--- src/rtl/core_lsu_pkg.sv ---
// Shared types and address-decode helpers for the core load/store unit.
// Used by core_lsu_mmio and core_lsu_inbuf.
package core_lsu_pkg;

    typedef enum logic [2:0] {
        IDLE,
        MEM_REQ,
        MEM_WAIT,
        IO_RD,
        IO_WR,
        RESP
    } lsu_state_e;

    // The I/O channels occupy the top num_io word addresses.
    function automatic int unsigned io_base(input int unsigned aw, input int unsigned num_io);
        return (32'd1 << aw) - num_io;
    endfunction

    function automatic logic is_io(input logic [31:0] addr, input int unsigned aw,
                                   input int unsigned num_io);
        return addr >= io_base(aw, num_io);
    endfunction

endpackage

--- src/rtl/core_lsu_inbuf.sv ---
// One-entry input buffer for a single I/O stream channel.
// It is instantiated only when CORE_LSU_INBUF_EN is defined.
module core_lsu_inbuf
    import core_lsu_pkg::*;
#(
    parameter int DW = 16
) (
    input  logic          clk_i,
    input  logic          rst_i,
    input  logic          in_val_i,
    output logic          in_rdy_o,
    input  logic [DW-1:0] in_data_i,
    output logic          full_o,
    output logic [DW-1:0] data_o,
    input  logic          pop_i
);

    logic          full;
    logic [DW-1:0] data;

    assign in_rdy_o = ~full;
    assign full_o   = full;
    assign data_o   = data;

    // A fill can only happen while empty and a pop only matters while full,
    // so the two never compete for the same cycle.
    always_ff @(posedge clk_i) begin
        if (rst_i) begin
            full <= 1'b0;
        end else if (in_val_i && !full) begin
            full <= 1'b1;
        end else if (pop_i) begin
            full <= 1'b0;
        end
    end

    // NOTE: the payload is qualified by full, so it is left out of reset.
    always_ff @(posedge clk_i) begin
        if (in_val_i && !full) begin
            data <= in_data_i;
        end
    end

endmodule

--- src/rtl/core_lsu_mmio.sv ---
// Load/store unit with memory-mapped stream I/O on the top NUM_IO word addresses.
// Defining CORE_LSU_INBUF_EN adds a one-entry input buffer per channel.
module core_lsu_mmio
    import core_lsu_pkg::*;
#(
    parameter int AW     = 8,
    parameter int DW     = 16,
    parameter int NUM_IO = 1
) (
    input  logic                 clk_i,
    input  logic                 rst_i,
    input  logic                 req_val_i,
    output logic                 req_rdy_o,
    input  logic                 req_wen_i,
    input  logic [AW-1:0]        req_addr_i,
    input  logic [DW-1:0]        req_data_i,
    output logic                 resp_val_o,
    output logic [DW-1:0]        resp_data_o,
    output logic                 mem_val_o,
    input  logic                 mem_rdy_i,
    output logic                 mem_wen_o,
    output logic [AW-1:0]        mem_addr_o,
    output logic [DW-1:0]        mem_wdata_o,
    input  logic                 mem_rvalid_i,
    input  logic [DW-1:0]        mem_rdata_i,
    input  logic [NUM_IO-1:0]    in_val_i,
    output logic [NUM_IO-1:0]    in_rdy_o,
    input  logic [NUM_IO*DW-1:0] in_data_i,
    output logic [NUM_IO-1:0]    out_val_o,
    input  logic [NUM_IO-1:0]    out_rdy_i,
    output logic [DW-1:0]        out_data_o
);

    localparam int            CW      = (NUM_IO > 1) ? $clog2(NUM_IO) : 1;
    localparam logic [AW-1:0] IO_BASE = AW'(io_base(AW, NUM_IO));

    lsu_state_e        state;
    logic              wen_q;
    logic [AW-1:0]     addr_q;
    logic [DW-1:0]     data_q;
    logic [DW-1:0]     result_q;
    logic [CW-1:0]     ch_q;
    logic [NUM_IO-1:0] ch_onehot;
    logic              io_avail;
    logic [DW-1:0]     io_data;

    assign ch_onehot = NUM_IO'(1) << ch_q;

`ifdef CORE_LSU_INBUF_EN
    logic [NUM_IO-1:0]    full;
    logic [NUM_IO*DW-1:0] buf_data;

    for (genvar c = 0; c < NUM_IO; c++) begin : g_inbuf
        core_lsu_inbuf #(.DW(DW)) u_inbuf (
            .clk_i    (clk_i),
            .rst_i    (rst_i),
            .in_val_i (in_val_i[c]),
            .in_rdy_o (in_rdy_o[c]),
            .in_data_i(in_data_i[c*DW +: DW]),
            .full_o   (full[c]),
            .data_o   (buf_data[c*DW +: DW]),
            .pop_i    (state == IO_RD && ch_q == CW'(c))
        );
    end

    assign io_avail = full[ch_q];
    assign io_data  = buf_data[ch_q*DW +: DW];
`else
    assign in_rdy_o = (state == IO_RD) ? ch_onehot : '0;
    assign io_avail = in_val_i[ch_q];
    assign io_data  = in_data_i[ch_q*DW +: DW];
`endif

    // NOTE: outputs are pure decodes of registered state, so they carry no
    // combinational path from any input and need no hold logic.
    assign req_rdy_o   = (state == IDLE);
    assign resp_val_o  = (state == RESP);
    assign resp_data_o = resp_val_o ? result_q : '0;
    assign mem_val_o   = (state == MEM_REQ);
    assign mem_wen_o   = mem_val_o & wen_q;
    assign mem_addr_o  = mem_val_o ? addr_q : '0;
    assign mem_wdata_o = mem_val_o ? data_q : '0;
    assign out_val_o   = (state == IO_WR) ? ch_onehot : '0;
    assign out_data_o  = (state == IO_WR) ? data_q : '0;

    always_ff @(posedge clk_i) begin
        if (rst_i) begin
            state    <= IDLE;
            wen_q    <= 1'b0;
            addr_q   <= '0;
            data_q   <= '0;
            result_q <= '0;
            ch_q     <= '0;
        end else begin
            case (state)
                IDLE: begin
                    if (req_val_i) begin
                        wen_q  <= req_wen_i;
                        addr_q <= req_addr_i;
                        data_q <= req_data_i;
                        ch_q   <= CW'(req_addr_i - IO_BASE);
                        if (is_io(32'(req_addr_i), AW, NUM_IO)) begin
                            state <= req_wen_i ? IO_WR : IO_RD;
                        end else begin
                            state <= MEM_REQ;
                        end
                    end
                end
                // Read data is only accepted once the request phase has closed.
                MEM_REQ: begin
                    if (mem_rdy_i) begin
                        if (wen_q) begin
                            result_q <= '0;
                            state    <= RESP;
                        end else begin
                            state <= MEM_WAIT;
                        end
                    end
                end
                MEM_WAIT: begin
                    if (mem_rvalid_i) begin
                        result_q <= mem_rdata_i;
                        state    <= RESP;
                    end
                end
                IO_RD: begin
                    if (io_avail) begin
                        result_q <= io_data;
                        state    <= RESP;
                    end
                end
                IO_WR: begin
                    if (out_rdy_i[ch_q]) begin
                        result_q <= '0;
                        state    <= RESP;
                    end
                end
                RESP:    state <= IDLE;
                default: state <= IDLE;
            endcase
        end
    end

endmodule

--- config.mk ---
export PLATFORM = ihp-sg13g2
export DESIGN_NAME = core_lsu_mmio
export DESIGN_NICKNAME = d
export VERILOG_FILES = /design/src/rtl/core_lsu_pkg.sv /design/src/rtl/core_lsu_inbuf.sv /design/src/rtl/core_lsu_mmio.sv
export SDC_FILE = /design/constraint.sdc
export NUM_CORES = 1
export LEC_CHECK = 0
export ABC_AREA = 1
export ABC_CLOCK_PERIOD_IN_PS = 1300
export CAP_MARGIN = 5
export CELL_PAD_IN_SITES_DETAIL_PLACEMENT = 0
export CELL_PAD_IN_SITES_GLOBAL_PLACEMENT = 1
export CORE_MARGIN = 24
export CORE_UTILIZATION = 47
export CTS_BUF_LIST = sg13g2_buf_4
export DETAILED_ROUTE_END_ITERATION = 12
export DONT_BUFFER_PORTS = 1
export PLACE_DENSITY_LB_ADDON = 0.1
export SYNTH_ARGS = -nofsm -noshare
export SYNTH_HDL_FRONTEND = slang
export SYNTH_SLANG_ARGS = --single-unit
--- constraint.sdc ---
create_clock -name clk_i -period 1.3 [get_ports clk_i]
set_clock_uncertainty 0.1 [all_clocks]
set_input_delay 0.26 -clock clk_i [delete_from_list [all_inputs] [get_ports clk_i]]
set_output_delay 0.26 -clock clk_i [all_outputs]
set_load 0.02 [all_outputs]
* Word level (Yosys, flattened, before mapping)
Cells that the tools add are included.
** Storage, ports and cells
- Bits in read-only memories :: 0
- Input bits :: 64
- Memories :: 0
- Memory bits (writable) :: 0
- Output and inout bits :: 62
- Logic and storage cells :: 51
- Register bits :: 45
- Latch bits :: 0
** Operators by class
- Shift operators :: 2
- Bitwise gates (word level) :: 1
- Multiply operators :: 0
- Reduce and logical (&&, ||, !) cells :: 5
- Equality and inequality tests :: 11
- Magnitude comparators :: 2
- Multiplexer cells :: 23
- Div/mod/pow operators :: 0
- Add/subtract/negate cells :: 1
** Operators with widths (count)
- 2-to-1 mux 16 bit :: 8
- one-hot mux 16 bit (4 select lines) :: 1
- 2-to-1 mux 3 bit :: 8
- indexed part select 16 x 6 -> 16 bit :: 1
- one-hot mux 3 bit (5 select lines) :: 1
- >= comparator 8 bit, second input constant :: 1
- 2-to-1 mux 8 bit :: 1
- equality test 3 x 2 -> 1 bit, second input constant :: 2
- equality test 3 bit, second input constant :: 2
- inequality test 2 x 1 -> 1 bit, second input constant :: 3
- inequality test 2 bit, second input constant :: 3
- AND reduction 6 bit :: 1
- AND reduction 5 bit :: 1
- 2-to-1 mux 1 bit :: 4
- nonzero test 4 bit :: 1
- equality test 3 x 1 -> 1 bit, second input constant :: 1
- logical NOT 3 bit :: 1
- AND reduction 2 bit :: 1
- bitwise AND 1 bit :: 1
- less-than comparator 1 bit, second input constant :: 1
- << shifter 1 x 1 -> 1 bit, first input constant :: 1
- subtractor 1 bit, second input constant :: 1

* Depth between registers and ports, before layout
Gate-level depths: netlist of run 1.
- Depth in word-level cells :: 4
- Gate-level depth with buffers :: 10

* Least setup slack after synthesis of run 1
OpenSTA, ideal clock, no wires.
- Kind :: register to output
- From :: reg state[0]
- To :: out resp_data_o[10]
- Setup slack :: -6 ps
- Path buffers :: 1
- Data arrival time :: 946 ps
- Required time :: 940 ps
- Stages on the path, launching flop included :: 6
- Cell sequence :: dfrbpq_1 -> nand2_2 -> nor2_1 -> inv_1 -> buf_1 -> nor2b_1
** Between the ends
- Cells in the longest elaborated chain, start to end :: 2
** Ends and longest elaborated chain
- start, declared :: line core_lsu_mmio.sv:37 : lsu_state_e state;
- start signal, assigned :: line core_lsu_mmio.sv:103 : state <= req_wen_i ? IO_WR : IO_RD;
- equality test 3 bit :: line core_lsu_mmio.sv:77 : assign resp_val_o = (state == RESP);
- named net resp_val_o :: line core_lsu_mmio.sv:17 : output logic resp_val_o,
- 2-to-1 mux 16 bit :: line core_lsu_mmio.sv:78 : assign resp_data_o = resp_val_o ? result_q : '0;
- end, declared :: line core_lsu_mmio.sv:18 : output logic [DW-1:0] resp_data_o,
The timed path passes the listed nets, and every way through them passes these cells.

* Worst setup path after layout of run 1
- From :: reg state[1]
- To :: out mem_wdata_o[7]
** Between the ends
- Cells in the longest elaborated chain, start to end :: 2
** Ends and longest elaborated chain
- equality test 3 x 1 -> 1 bit :: line core_lsu_mmio.sv:79 : assign mem_val_o = (state == MEM_REQ);
- 2-to-1 mux 16 bit :: line core_lsu_mmio.sv:82 : assign mem_wdata_o = mem_val_o ? data_q : '0;
- end, declared :: line core_lsu_mmio.sv:23 : output logic [DW-1:0] mem_wdata_o,
No other way between the ends.

==> results.sh, run 1 <==
export IMPL_status="complete, but fails checks"
export IMPL_violations="setup timing"
export IMPL_ys_seq_area_share_pct=47.8
export IMPL_wl_metal3_mm=5.17
export IMPL_numCtsBuffers=9
export IMPL_crit_path_max_incr_delay_ns=0.21
export IMPL_h_tree_depth=3
export IMPL_grt_pass1_wl_mm=18.6
export IMPL_drv_fanout=0
export IMPL_cts_sinks=45
export IMPL_grt_setup_unrepaired="yes"
export IMPL_routed_via_density=5.19
export IMPL_fp_dieH_um=147
export IMPL_final_core_util_pct=76.5
export IMPL_syn_inst=342
export IMPL_p_leak_nw=198
export IMPL_place_area_mm2=0.00574
export IMPL_synth_seq_cells=45
export IMPL_grt_pass1_vias=2607
export IMPL_power_density_mw_per_mm2=845
export IMPL_coreArea_mm2=0.00934
export IMPL_clk_latency_ns=0.23
export IMPL_cts_path_max_buffers=2
export IMPL_slowest_stage="dfrbpq_2"
export IMPL_hp_class="input pin to flop"
export IMPL_place_congestion=0.579
export IMPL_remaining_drc_errors=0
export IMPL_highest_layer="Metal4"
export IMPL_cts_tree="built"
export IMPL_yosysWarnings=1
export IMPL_antenna_left=0
export IMPL_grt_overflow=0
export IMPL_setup_tns_ns=-1.99
export IMPL_portBuffers=0
export IMPL_grt_max_degree=9
export IMPL_wl_mm=13.2
export IMPL_max_slew_margin_pct=91.9
export IMPL_maxCapViolations=0
export IMPL_ios=126
export IMPL_path_clk_slew_ns=0.05
export IMPL_total_power_w=0.00604
export IMPL_hold_ws_ns=0.0457
export IMPL_syn_avg_cell_area_um2=13.5
export IMPL_design_area_mm2=0.00715
export IMPL_slew_violations=0
export IMPL_die_area_mm2=0.0216
export IMPL_setup_worst_path_start_class="flop"
export IMPL_arrival_ns=1.03
export IMPL_timing_final_crit_share_pct=107
export IMPL_setup_violations=57
export IMPL_fmax_ghz=0.720
export IMPL_post_drt_wl_per_cell_um=26.2
export IMPL_layout_drive_gt1_share_pct=39.6
export IMPL_initial_core_util_pct=49.3
export IMPL_cp_max_fo=8
export IMPL_ir_worst_vdd_uv=9640
export IMPL_netlist_area_mm2=0.00461
export IMPL_die_w_um=147
export IMPL_setup_worst_path_class="flop to output port"
export IMPL_track_usage_pct=7.83
export IMPL_finalCriticalPeriod_ns=1.39
export IMPL_critPathRequiredTime_ns=0.94
export IMPL_dp_hpwl_mm=10.2
export IMPL_worstMarginPinSlew_ns=0.204
export IMPL_wl_metal2_mm=7.78
export IMPL_nNetsFinal=568
export IMPL_yosysUniqueCellTypes=21
export IMPL_dr_pass1_iters=4
export IMPL_hold_violations=0
export IMPL_drt_iter0_markers=183
export IMPL_end_kind="output port"
export IMPL_route_vias_total=2623
export IMPL_grt_antenna_before_repair=0
export IMPL_root_buffer="buf_4"
export IMPL_area_delta_synth_final_pct=55.0
export IMPL_rows=25
export IMPL_setup_ws_ns=-0.0880
export IMPL_cp_cell_sequence="inv_4 -> nand2_2 -> nor2_2 -> inv_4 -> buf_16 -> buf_16 -> nor2_2 -> buf_8"
export IMPL_tap_cells=0
export IMPL_dr_wl_metal4_um=295
export IMPL_antenna_cells=0
==> placed cells by master (no fill, tap or decap) <==
cell           instances
nor3_1                 1
tiehi                 45
buf_16                 4
a21oi_1               27
o21ai_1               26
buf_1                 25
nand2b_1               2
nor2_2                61
nand4_1                1
nor2b_1               10
nor2_1                27
nor3_2                 4
inv_1                 32
nor2b_2               10
a22oi_1               16
dfrbpq_1              42
nand2_1               30
dfrbpq_2               3
dlygate4sd3_1          1
nand3_1               20
nand2_2                6
inv_4                  6
buf_8                 44
buf_2                 44
inv_2                  1
buf_4                 17
==> area by class of cell <==
class / count / area, um2
Fill cell: 432 / 2200
Sequential cell: 45 / 2210
Clock inverter: 3 / 16.3
Tie cell: 45 / 327
Clock buffer: 9 / 131
Timing Repair Buffer: 126 / 1930
Inverter: 36 / 230
Multi-Input combinational cell: 241 / 2300
==> worst paths after layout <==
path / startpoint / endpoint / slack, ns / cells past startpoint
setup / recovery: state[1] / mem_wdata_o[7] / -0.09 / 8
hold / removal: req_addr_i[0] / addr_q[0] / 0.05 / 2
setup reg to reg: state[1] / result_q[8] / -0.03 / 11
hold reg to reg: addr_q[5] / addr_q[5] / 0.20 / 2
==> per-layer routing <==
metal,global-route usage (%),vias to the layer above
Metal1,-,1417
Metal2,20.7,1145
Metal3,11.6,61
Metal4,0.169,0
Metal5,0,-
==> critical path, delay by kind of cell (launching register included) <==
kind	cells	cell delay [ns]
buffers and inverters	5	0.35
and+or+nand+nor	3	0.24
DFF	1	0.21
==> flip-flops by register name, summed over array words and instances, names as in the netlist <==
signal,flops
result_q,16
state,3
wen_q,1
addr_q,8
ch_q,1
data_q,16
==> through the flow <==
stage	setup slack (ns)	instances
6_report	-0.0880	505
3_5_place_dp	-0.0494	471
5_1_grt	-0.173	505
3_3_place_gp	-0.0469	471
2_1_floorplan	-0.00559	386
4_1_cts	-0.0667	496
==> cell usage after synthesis <==
| cell | instances | area, um2 |
|---|---|---|
| nand3_1 | 20 | 181 |
| buf_2 | 7 | 63.5 |
| o21ai_1 | 26 | 236 |
| buf_8 | 1 | 23.6 |
| buf_1 | 11 | 79.8 |
| tiehi | 1 | 7.26 |
| dfrbpq_1 | 45 | 2200 |
| nor2b_1 | 19 | 172 |
| nor2_1 | 83 | 602 |
| a21oi_1 | 27 | 245 |
| nand2_2 | 1 | 10.9 |
| nand2_1 | 35 | 254 |
| inv_1 | 34 | 185 |
| nor2_2 | 5 | 54.4 |
| nor3_1 | 4 | 36.3 |
| a22oi_1 | 16 | 174 |
| nor3_2 | 1 | 16.3 |
| nor2b_2 | 1 | 12.7 |
| inv_4 | 2 | 21.8 |
| nand2b_1 | 2 | 18.1 |
| nand4_1 | 1 | 10.9 |
==> cell families (layout without fill, tap and decap cells) <==
logic type	Yosys count	after routing	synth area share, %
AND/OR/NAND/NOR	172	172	29.7
AO/OA/AOI/OAI	69	69	14.2
buffers and inverters	55	174	8.11
flip-flops	45	45	47.8
other	1	45	0.157
==> repair_timing <==
action	in CTS	in global routing
cloned	0	0
setup buffers	12	10
pin swaps	3	16
gates resized for setup	82	86
endpoints found under the setup margin	89	102
endpoints found under the hold margin	2	0
hold buffers	1	0
==> where the power goes <==
part           internal (W)  total [W]  switching [W]
registers           0.00242    0.00253       0.000104
clock network      0.000262   0.000574       0.000312
logic               0.00143    0.00294        0.00151
No activity file was read; power rests on OpenSTA's default activity.
==> inputs of run 2 (changes only) <==
ABC_AREA = not set   (was 1)
CORE_ASPECT_RATIO = 1.2   (was not set)
CORE_UTILIZATION = 48   (was 47)
==> results.sh, run 2 <==
export IMPL_status="complete, but fails checks"
export IMPL_violations="hold timing, setup timing"
export IMPL_arrival_ns=0.97
export IMPL_reg_top3="data_q: 16 flops, result_q: 16 flops, addr_q: 8 flops"
export IMPL_yosysWarnings=1
export IMPL_p_leak_nw=285
export IMPL_wl_metal3_mm=5.31
export IMPL_grt_overflow=0
export IMPL_root_buffer="buf_4"
export IMPL_hold_violations=4
export IMPL_cp_max_fo=8
export IMPL_layout_cells_non_filler=435
export IMPL_cts_path_max_buffers=2
export IMPL_die_w_um=142
export IMPL_reg2reg_depth=7
export IMPL_layout_common_cells="54 x nand2_1, 53 x and2_2, 45 x tiehi"
export IMPL_yosys_top_cells_count="59 x and2_1, 54 x nand2_1, 45 x dfrbpq_1, 43 x a21oi_1, 21 x nor2b_1"
export IMPL_grt_antenna_before_repair=0
export IMPL_remaining_drc_errors=0
export IMPL_portBuffers=0
export IMPL_cts_sinks=45
export IMPL_syn_avg_cell_area_um2=14.4
export IMPL_finalCriticalPeriod_ns=1.33
export IMPL_drt_iter0_markers=140
export IMPL_ys_seq_area_share_pct=43.8
export IMPL_synth_top_area_cell="dfrbpq_1"
export IMPL_post_drt_wl_per_cell_um=27.9
export IMPL_grt_pass1_wl_mm=17.5
export IMPL_reg2reg_to="result_q[8]"
export IMPL_synth_seq_cells=45
export IMPL_area_delta_synth_final_pct=21.0
export IMPL_ios=126
export IMPL_setup_worst_path_class="flop to output port"
export IMPL_hp_start="rst_i"
export IMPL_yosys_area_top_type_share_pct=43.8
export IMPL_track_usage_pct=7.18
export IMPL_end_kind="output port"
export IMPL_hold_depth=1
export IMPL_fp_dieH_um=160
export IMPL_critPathRequiredTime_ns=0.94
export IMPL_hold_ws_ns=-0.00631
export IMPL_path_clk_slew_ns=0.05
export IMPL_slowest_stage="dfrbpq_2"
export IMPL_die_area_mm2=0.0227
export IMPL_initial_core_util_pct=49.4
export IMPL_max_slew_margin_pct=93.2
export IMPL_cts_tree="built"
export IMPL_netlist_area_mm2=0.00504
export IMPL_fmax_ghz=0.752
export IMPL_antenna_cells=0
export IMPL_drv_fanout=0
export IMPL_syn_inst=351
export IMPL_wl_metal2_mm=6.73
export IMPL_dp_hpwl_mm=9.55
export IMPL_timing_final_crit_share_pct=102
export IMPL_route_vias_total=2374
export IMPL_power_density_mw_per_mm2=824
export IMPL_nFillCells=591
export IMPL_place_congestion=0.542
export IMPL_clk_latency_ns=0.23
export IMPL_coreArea_mm2=0.0102
export IMPL_hp_class="input pin to flop"
export IMPL_dr_pass1_iters=4
export IMPL_grt_setup_unrepaired="yes"
export IMPL_wl_mm=12.1
export IMPL_reg2reg_setup_slack_ns=0.02
export IMPL_setup_violations=31
export IMPL_maxCapViolations=0
export IMPL_design_area_mm2=0.00610
export IMPL_tap_cells=0
export IMPL_final_common_cell="nand2_1"
export IMPL_worstMarginPinSlew_ns=0.170
export IMPL_final_core_util_pct=59.7
export IMPL_yosysUniqueCellTypes=26
export IMPL_grt_pass1_vias=2455
export IMPL_antenna_left=0
export IMPL_routed_via_density=5.46
export IMPL_placed_cells=409
export IMPL_rows=29
export IMPL_slew_violations=0
export IMPL_ys_flop_type="dfrbpq_1"
export IMPL_setup_ws_ns=-0.0292
export IMPL_place_area_mm2=0.00550
export IMPL_crit_path_max_incr_delay_ns=0.22
export IMPL_dr_wl_metal4_um=103
export IMPL_setup_worst_path_start_class="flop"
export IMPL_hold_end="data_q[0]"
export IMPL_synth_area_leaders="dfrbpq_1 44%, and2_1 11%, nand2_1 7.8%, a21oi_1 7.7%, mux2_1 6.8%"
export IMPL_cp_cell_sequence="nand2b_2 -> nor2_2 -> buf_8 -> buf_8 -> and2_2"
export IMPL_layout_drive_gt1_share_pct=22.8
export IMPL_ir_worst_vdd_uv=5890
export IMPL_h_tree_depth=3
export IMPL_synth_most_common_cell="and2_1"
export IMPL_nNetsFinal=498
export IMPL_grt_max_degree=62
export IMPL_dpl_worst_slack_ns=0.0322
export IMPL_r2r_start="state[1]"
export IMPL_crit_path_frequent_cell="buf_8"
export IMPL_numCtsBuffers=9
export IMPL_setup_tns_ns=-0.677
-- run 2: changes by cell type after synthesis, moves of 3 or more --
cell,previous run,this run
a21oi_1,27,43
a22oi_1,16,1
and2_1,0,59
buf_1,11,19
buf_2,7,3
buf_4,0,4
inv_1,34,20
mux2_1,0,19
nand2_1,35,54
nor2_1,83,5
nor2_2,5,0
nor3_1,4,1
o21ai_1,26,3
or2_1,0,17
-- run 2: timing repair --
item                                    CTS  global route
pin swaps                                11            10
resized for setup                        69            20
hold buffers                              0             1
endpoints found under the setup margin   59            74
setup buffers                             7             6
hold endpoints to repair                  0             1
-- run 2: worst max-delay path, delay by kind of cell (launching register included) --
kind                   cells  cell delay, ns
buffers and inverters      2            0.19
AND/OR/NAND/NOR            3            0.33
flip-flops                 1            0.22
-- run 2: cells by family (layout without fill, tap and decap cells) --
kind of cell / Yosys count / after routing / synth area share (%)
flops: 45 / 45 / 43.8
other cells: 1 / 45 / 0.144
mux: 19 / 19 / 6.84
compound gates: 50 / 50 / 9.33
buf+inv: 48 / 88 / 7.53
simple gates: 188 / 188 / 32.4
-- run 2: through the flow --
| step | power (W) | hold slack (ns) |
|---|---|---|
| after floorplan | 0.00357 | 0.177 |
| after global placement | 0.00402 | 0.183 |
| final | 0.00502 | -0.00631 |
| after CTS | 0.00489 | 0.00693 |
| after detailed placement | 0.00405 | 0.189 |
| after global routing | 0.00532 | 0.00418 |
-- run 2: final cells by class --
class	count	area [um2]	share of cell area, %
tie cells	45	327	5.36
multi-input cells	257	2560	42.0
clock buffers	9	131	2.14
flip-flops and latches	45	2210	36.2
repair buffers	56	740	12.1
clock inverters	3	16.3	0.268
inverters	20	111	1.81
-- run 2: worst max-delay path by stage --
stage                     startpoint               to  slack, ns  depth (start not counted)
after floorplan             state[2]  mem_wdata_o[10]       0.02                          5
after global placement      state[0]         state[1]       0.08                          6
after detailed placement    state[0]   mem_wdata_o[3]       0.03                          5
after CTS                   state[2]   mem_wdata_o[3]      -0.04                          5
after global routing        state[2]   mem_wdata_o[3]      -0.11                          5
final                       state[2]    mem_addr_o[6]      -0.03                          5
-- run 2: layer usage --
layer	vias up	global-route usage, %	part of all wire [%]
Metal1	1291	-	-
Metal2	1060	18.5	55
Metal3	23	11.0	44
Metal4	0	0	0.85
Metal5	-	0	0
-- run 2: power by group --
| part | internal [W] | total (W) | switching [W] |
|---|---|---|---|
| Sequential | 0.00222 | 0.00233 | 0.000114 |
| Combinational | 0.00113 | 0.00212 | 0.000989 |
| Clock | 0.000262 | 0.000572 | 0.000311 |
==> inputs of run 3 (changes only) <==
--- a/config.mk
+++ b/config.mk
@@ -18,2 +18,3 @@
 export PLACE_DENSITY_LB_ADDON = 0.1
+export SKIP_CTS_REPAIR_TIMING = 1
 export SYNTH_ARGS = -nofsm -noshare
--- a/constraint.sdc
+++ b/constraint.sdc
@@ -4,2 +4,2 @@
 set_output_delay 0.26 -clock clk_i [all_outputs]
-set_load 0.02 [all_outputs]
+set_load 0.005 [all_outputs]
==> results.sh, run 3 (synthesis gave the netlist of run 2 again) <==
export IMPL_setup_violations=43
export IMPL_r2r_start="state[1]"
export IMPL_arrival_ns=0.99
export IMPL_routed_via_density=5.56
export IMPL_wl_mm=12.1
export IMPL_max_slew_margin_pct=92.6
export IMPL_timing_final_crit_share_pct=103
export IMPL_ir_worst_vdd_uv=8090
export IMPL_p_leak_nw=287
export IMPL_portBuffers=0
export IMPL_drt_iter0_markers=128
export IMPL_hold_ws_ns=-0.00543
export IMPL_cts_sinks=45
export IMPL_maxCapViolations=0
export IMPL_dpl_worst_slack_ns=0.0385
export IMPL_fp_dieH_um=160
export IMPL_track_usage_pct=7.16
export IMPL_setup_worst_path_class="flop to output port"
export IMPL_grt_max_degree=62
export IMPL_die_w_um=142
export IMPL_grt_pass1_vias=2384
export IMPL_crit_start="state[0]"
export IMPL_reg_top3="data_q: 16 flops, result_q: 16 flops, addr_q: 8 flops"
export IMPL_grt_overflow=0
export IMPL_reg2reg_setup_slack_ns=0.06
export IMPL_grt_pass1_wl_mm=17.4
export IMPL_setup_tns_ns=-1.18
export IMPL_hold_violations=21
export IMPL_layout_common_cells="54 x nand2_1, 52 x and2_1, 45 x tiehi"
export IMPL_place_congestion=0.546
export IMPL_cts_path_max_buffers=2
export IMPL_area_delta_synth_final_pct=18.8
export IMPL_end_kind="output port"
export IMPL_hp_class="input pin to flop"
export IMPL_drv_fanout=0
export IMPL_clk_latency_ns=0.23
export IMPL_h_tree_depth=3
export IMPL_reg2reg_to="result_q[11]"
export IMPL_grt_setup_unrepaired="yes"
export IMPL_final_core_util_pct=58.6
export IMPL_reg2reg_depth=7
export IMPL_dr_pass1_iters=4
export IMPL_final_common_cell="nand2_1"
export IMPL_finalCriticalPeriod_ns=1.35
export IMPL_antenna_cells=0
export IMPL_path_clk_slew_ns=0.05
export IMPL_post_drt_wl_per_cell_um=28.1
export IMPL_ios=126
export IMPL_dp_hpwl_mm=9.66
export IMPL_power_density_mw_per_mm2=821
export IMPL_fmax_ghz=0.743
export IMPL_rows=29
export IMPL_antenna_left=0
export IMPL_violations="hold timing, setup timing"
export IMPL_cp_endpoint="resp_data_o[13]"
export IMPL_slew_violations=0
export IMPL_remaining_drc_errors=0
export IMPL_nNetsFinal=494
export IMPL_numCtsBuffers=9
export IMPL_setup_worst_path_start_class="flop"
export IMPL_root_buffer="buf_4"
export IMPL_critPathRequiredTime_ns=0.94
export IMPL_tap_cells=0
export IMPL_grt_antenna_before_repair=0
export IMPL_layout_drive_gt1_share_pct=11.6
export IMPL_die_area_mm2=0.0227
export IMPL_coreArea_mm2=0.0102
export IMPL_initial_core_util_pct=49.4
export IMPL_cp_max_fo=8
export IMPL_route_vias_total=2398
export IMPL_worstMarginPinSlew_ns=0.186
export IMPL_setup_ws_ns=-0.0455
export IMPL_cts_tree="built"
export IMPL_status="complete, but fails checks"
export IMPL_nFillCells=589
[run 3: power by group]
part           switching, W  internal, W
Clock              0.000308     0.000261
Sequential         0.000124      0.00222
Combinational      0.000895      0.00110
Total               0.00133      0.00359
[run 3: final cells by class]
type                            instances  area [um2]  area share (%)
Clock buffer                            9         131            2.18
Clock inverter                          3        16.3           0.273
Inverter                               20         109            1.82
Multi-Input combinational cell        257        2480            41.4
Sequential cell                        45        2210            36.9
Tie cell                               45         327            5.46
Timing Repair Buffer                   52         713            11.9
[run 3: layer usage]
metal / track usage, % / routed length [um] / vias up
Metal2: 18.9 / 6700 / 1074
Metal3: 10.6 / 5200 / 45
Metal5: 0 / 0 / -
Metal4: 0 / 205 / 0
Metal1: - / - / 1279
[run 3: how the worst min path moves through the flow]
| stage | cells past startpoint | to | slack (ns) | start |
|---|---|---|---|---|
| finish | 1 | data_q[11] | -0.005 | rst_i |
| CTS | 1 | addr_q[2] | 0.006 | rst_i |
| global placement | 2 | addr_q[3] | 0.18 | addr_q[3] |
| floorplan | 2 | addr_q[0] | 0.18 | addr_q[0] |
| global route | 2 | data_q[11] | 0.003 | req_data_i[11] |
| detailed placement | 2 | addr_q[4] | 0.19 | addr_q[4] |
[run 3: worst max-delay path, stage by stage, from the launching register on]
cell	delay [ns]
dfrbpq_2	0.23
buf_1	0.08
and3_2	0.21
buf_8	0.11
and2_2	0.11
[run 3: metrics by stage]
step | cell area (um2) | cells | power, W
after floorplan | 5360 | 395 | 0.00349
after global placement | 5440 | 401 | 0.00386
after detailed placement | 5440 | 401 | 0.00389
after CTS | 5590 | 413 | 0.00446
after global routing | 5990 | 431 | 0.00519
final | 5990 | 431 | 0.00491
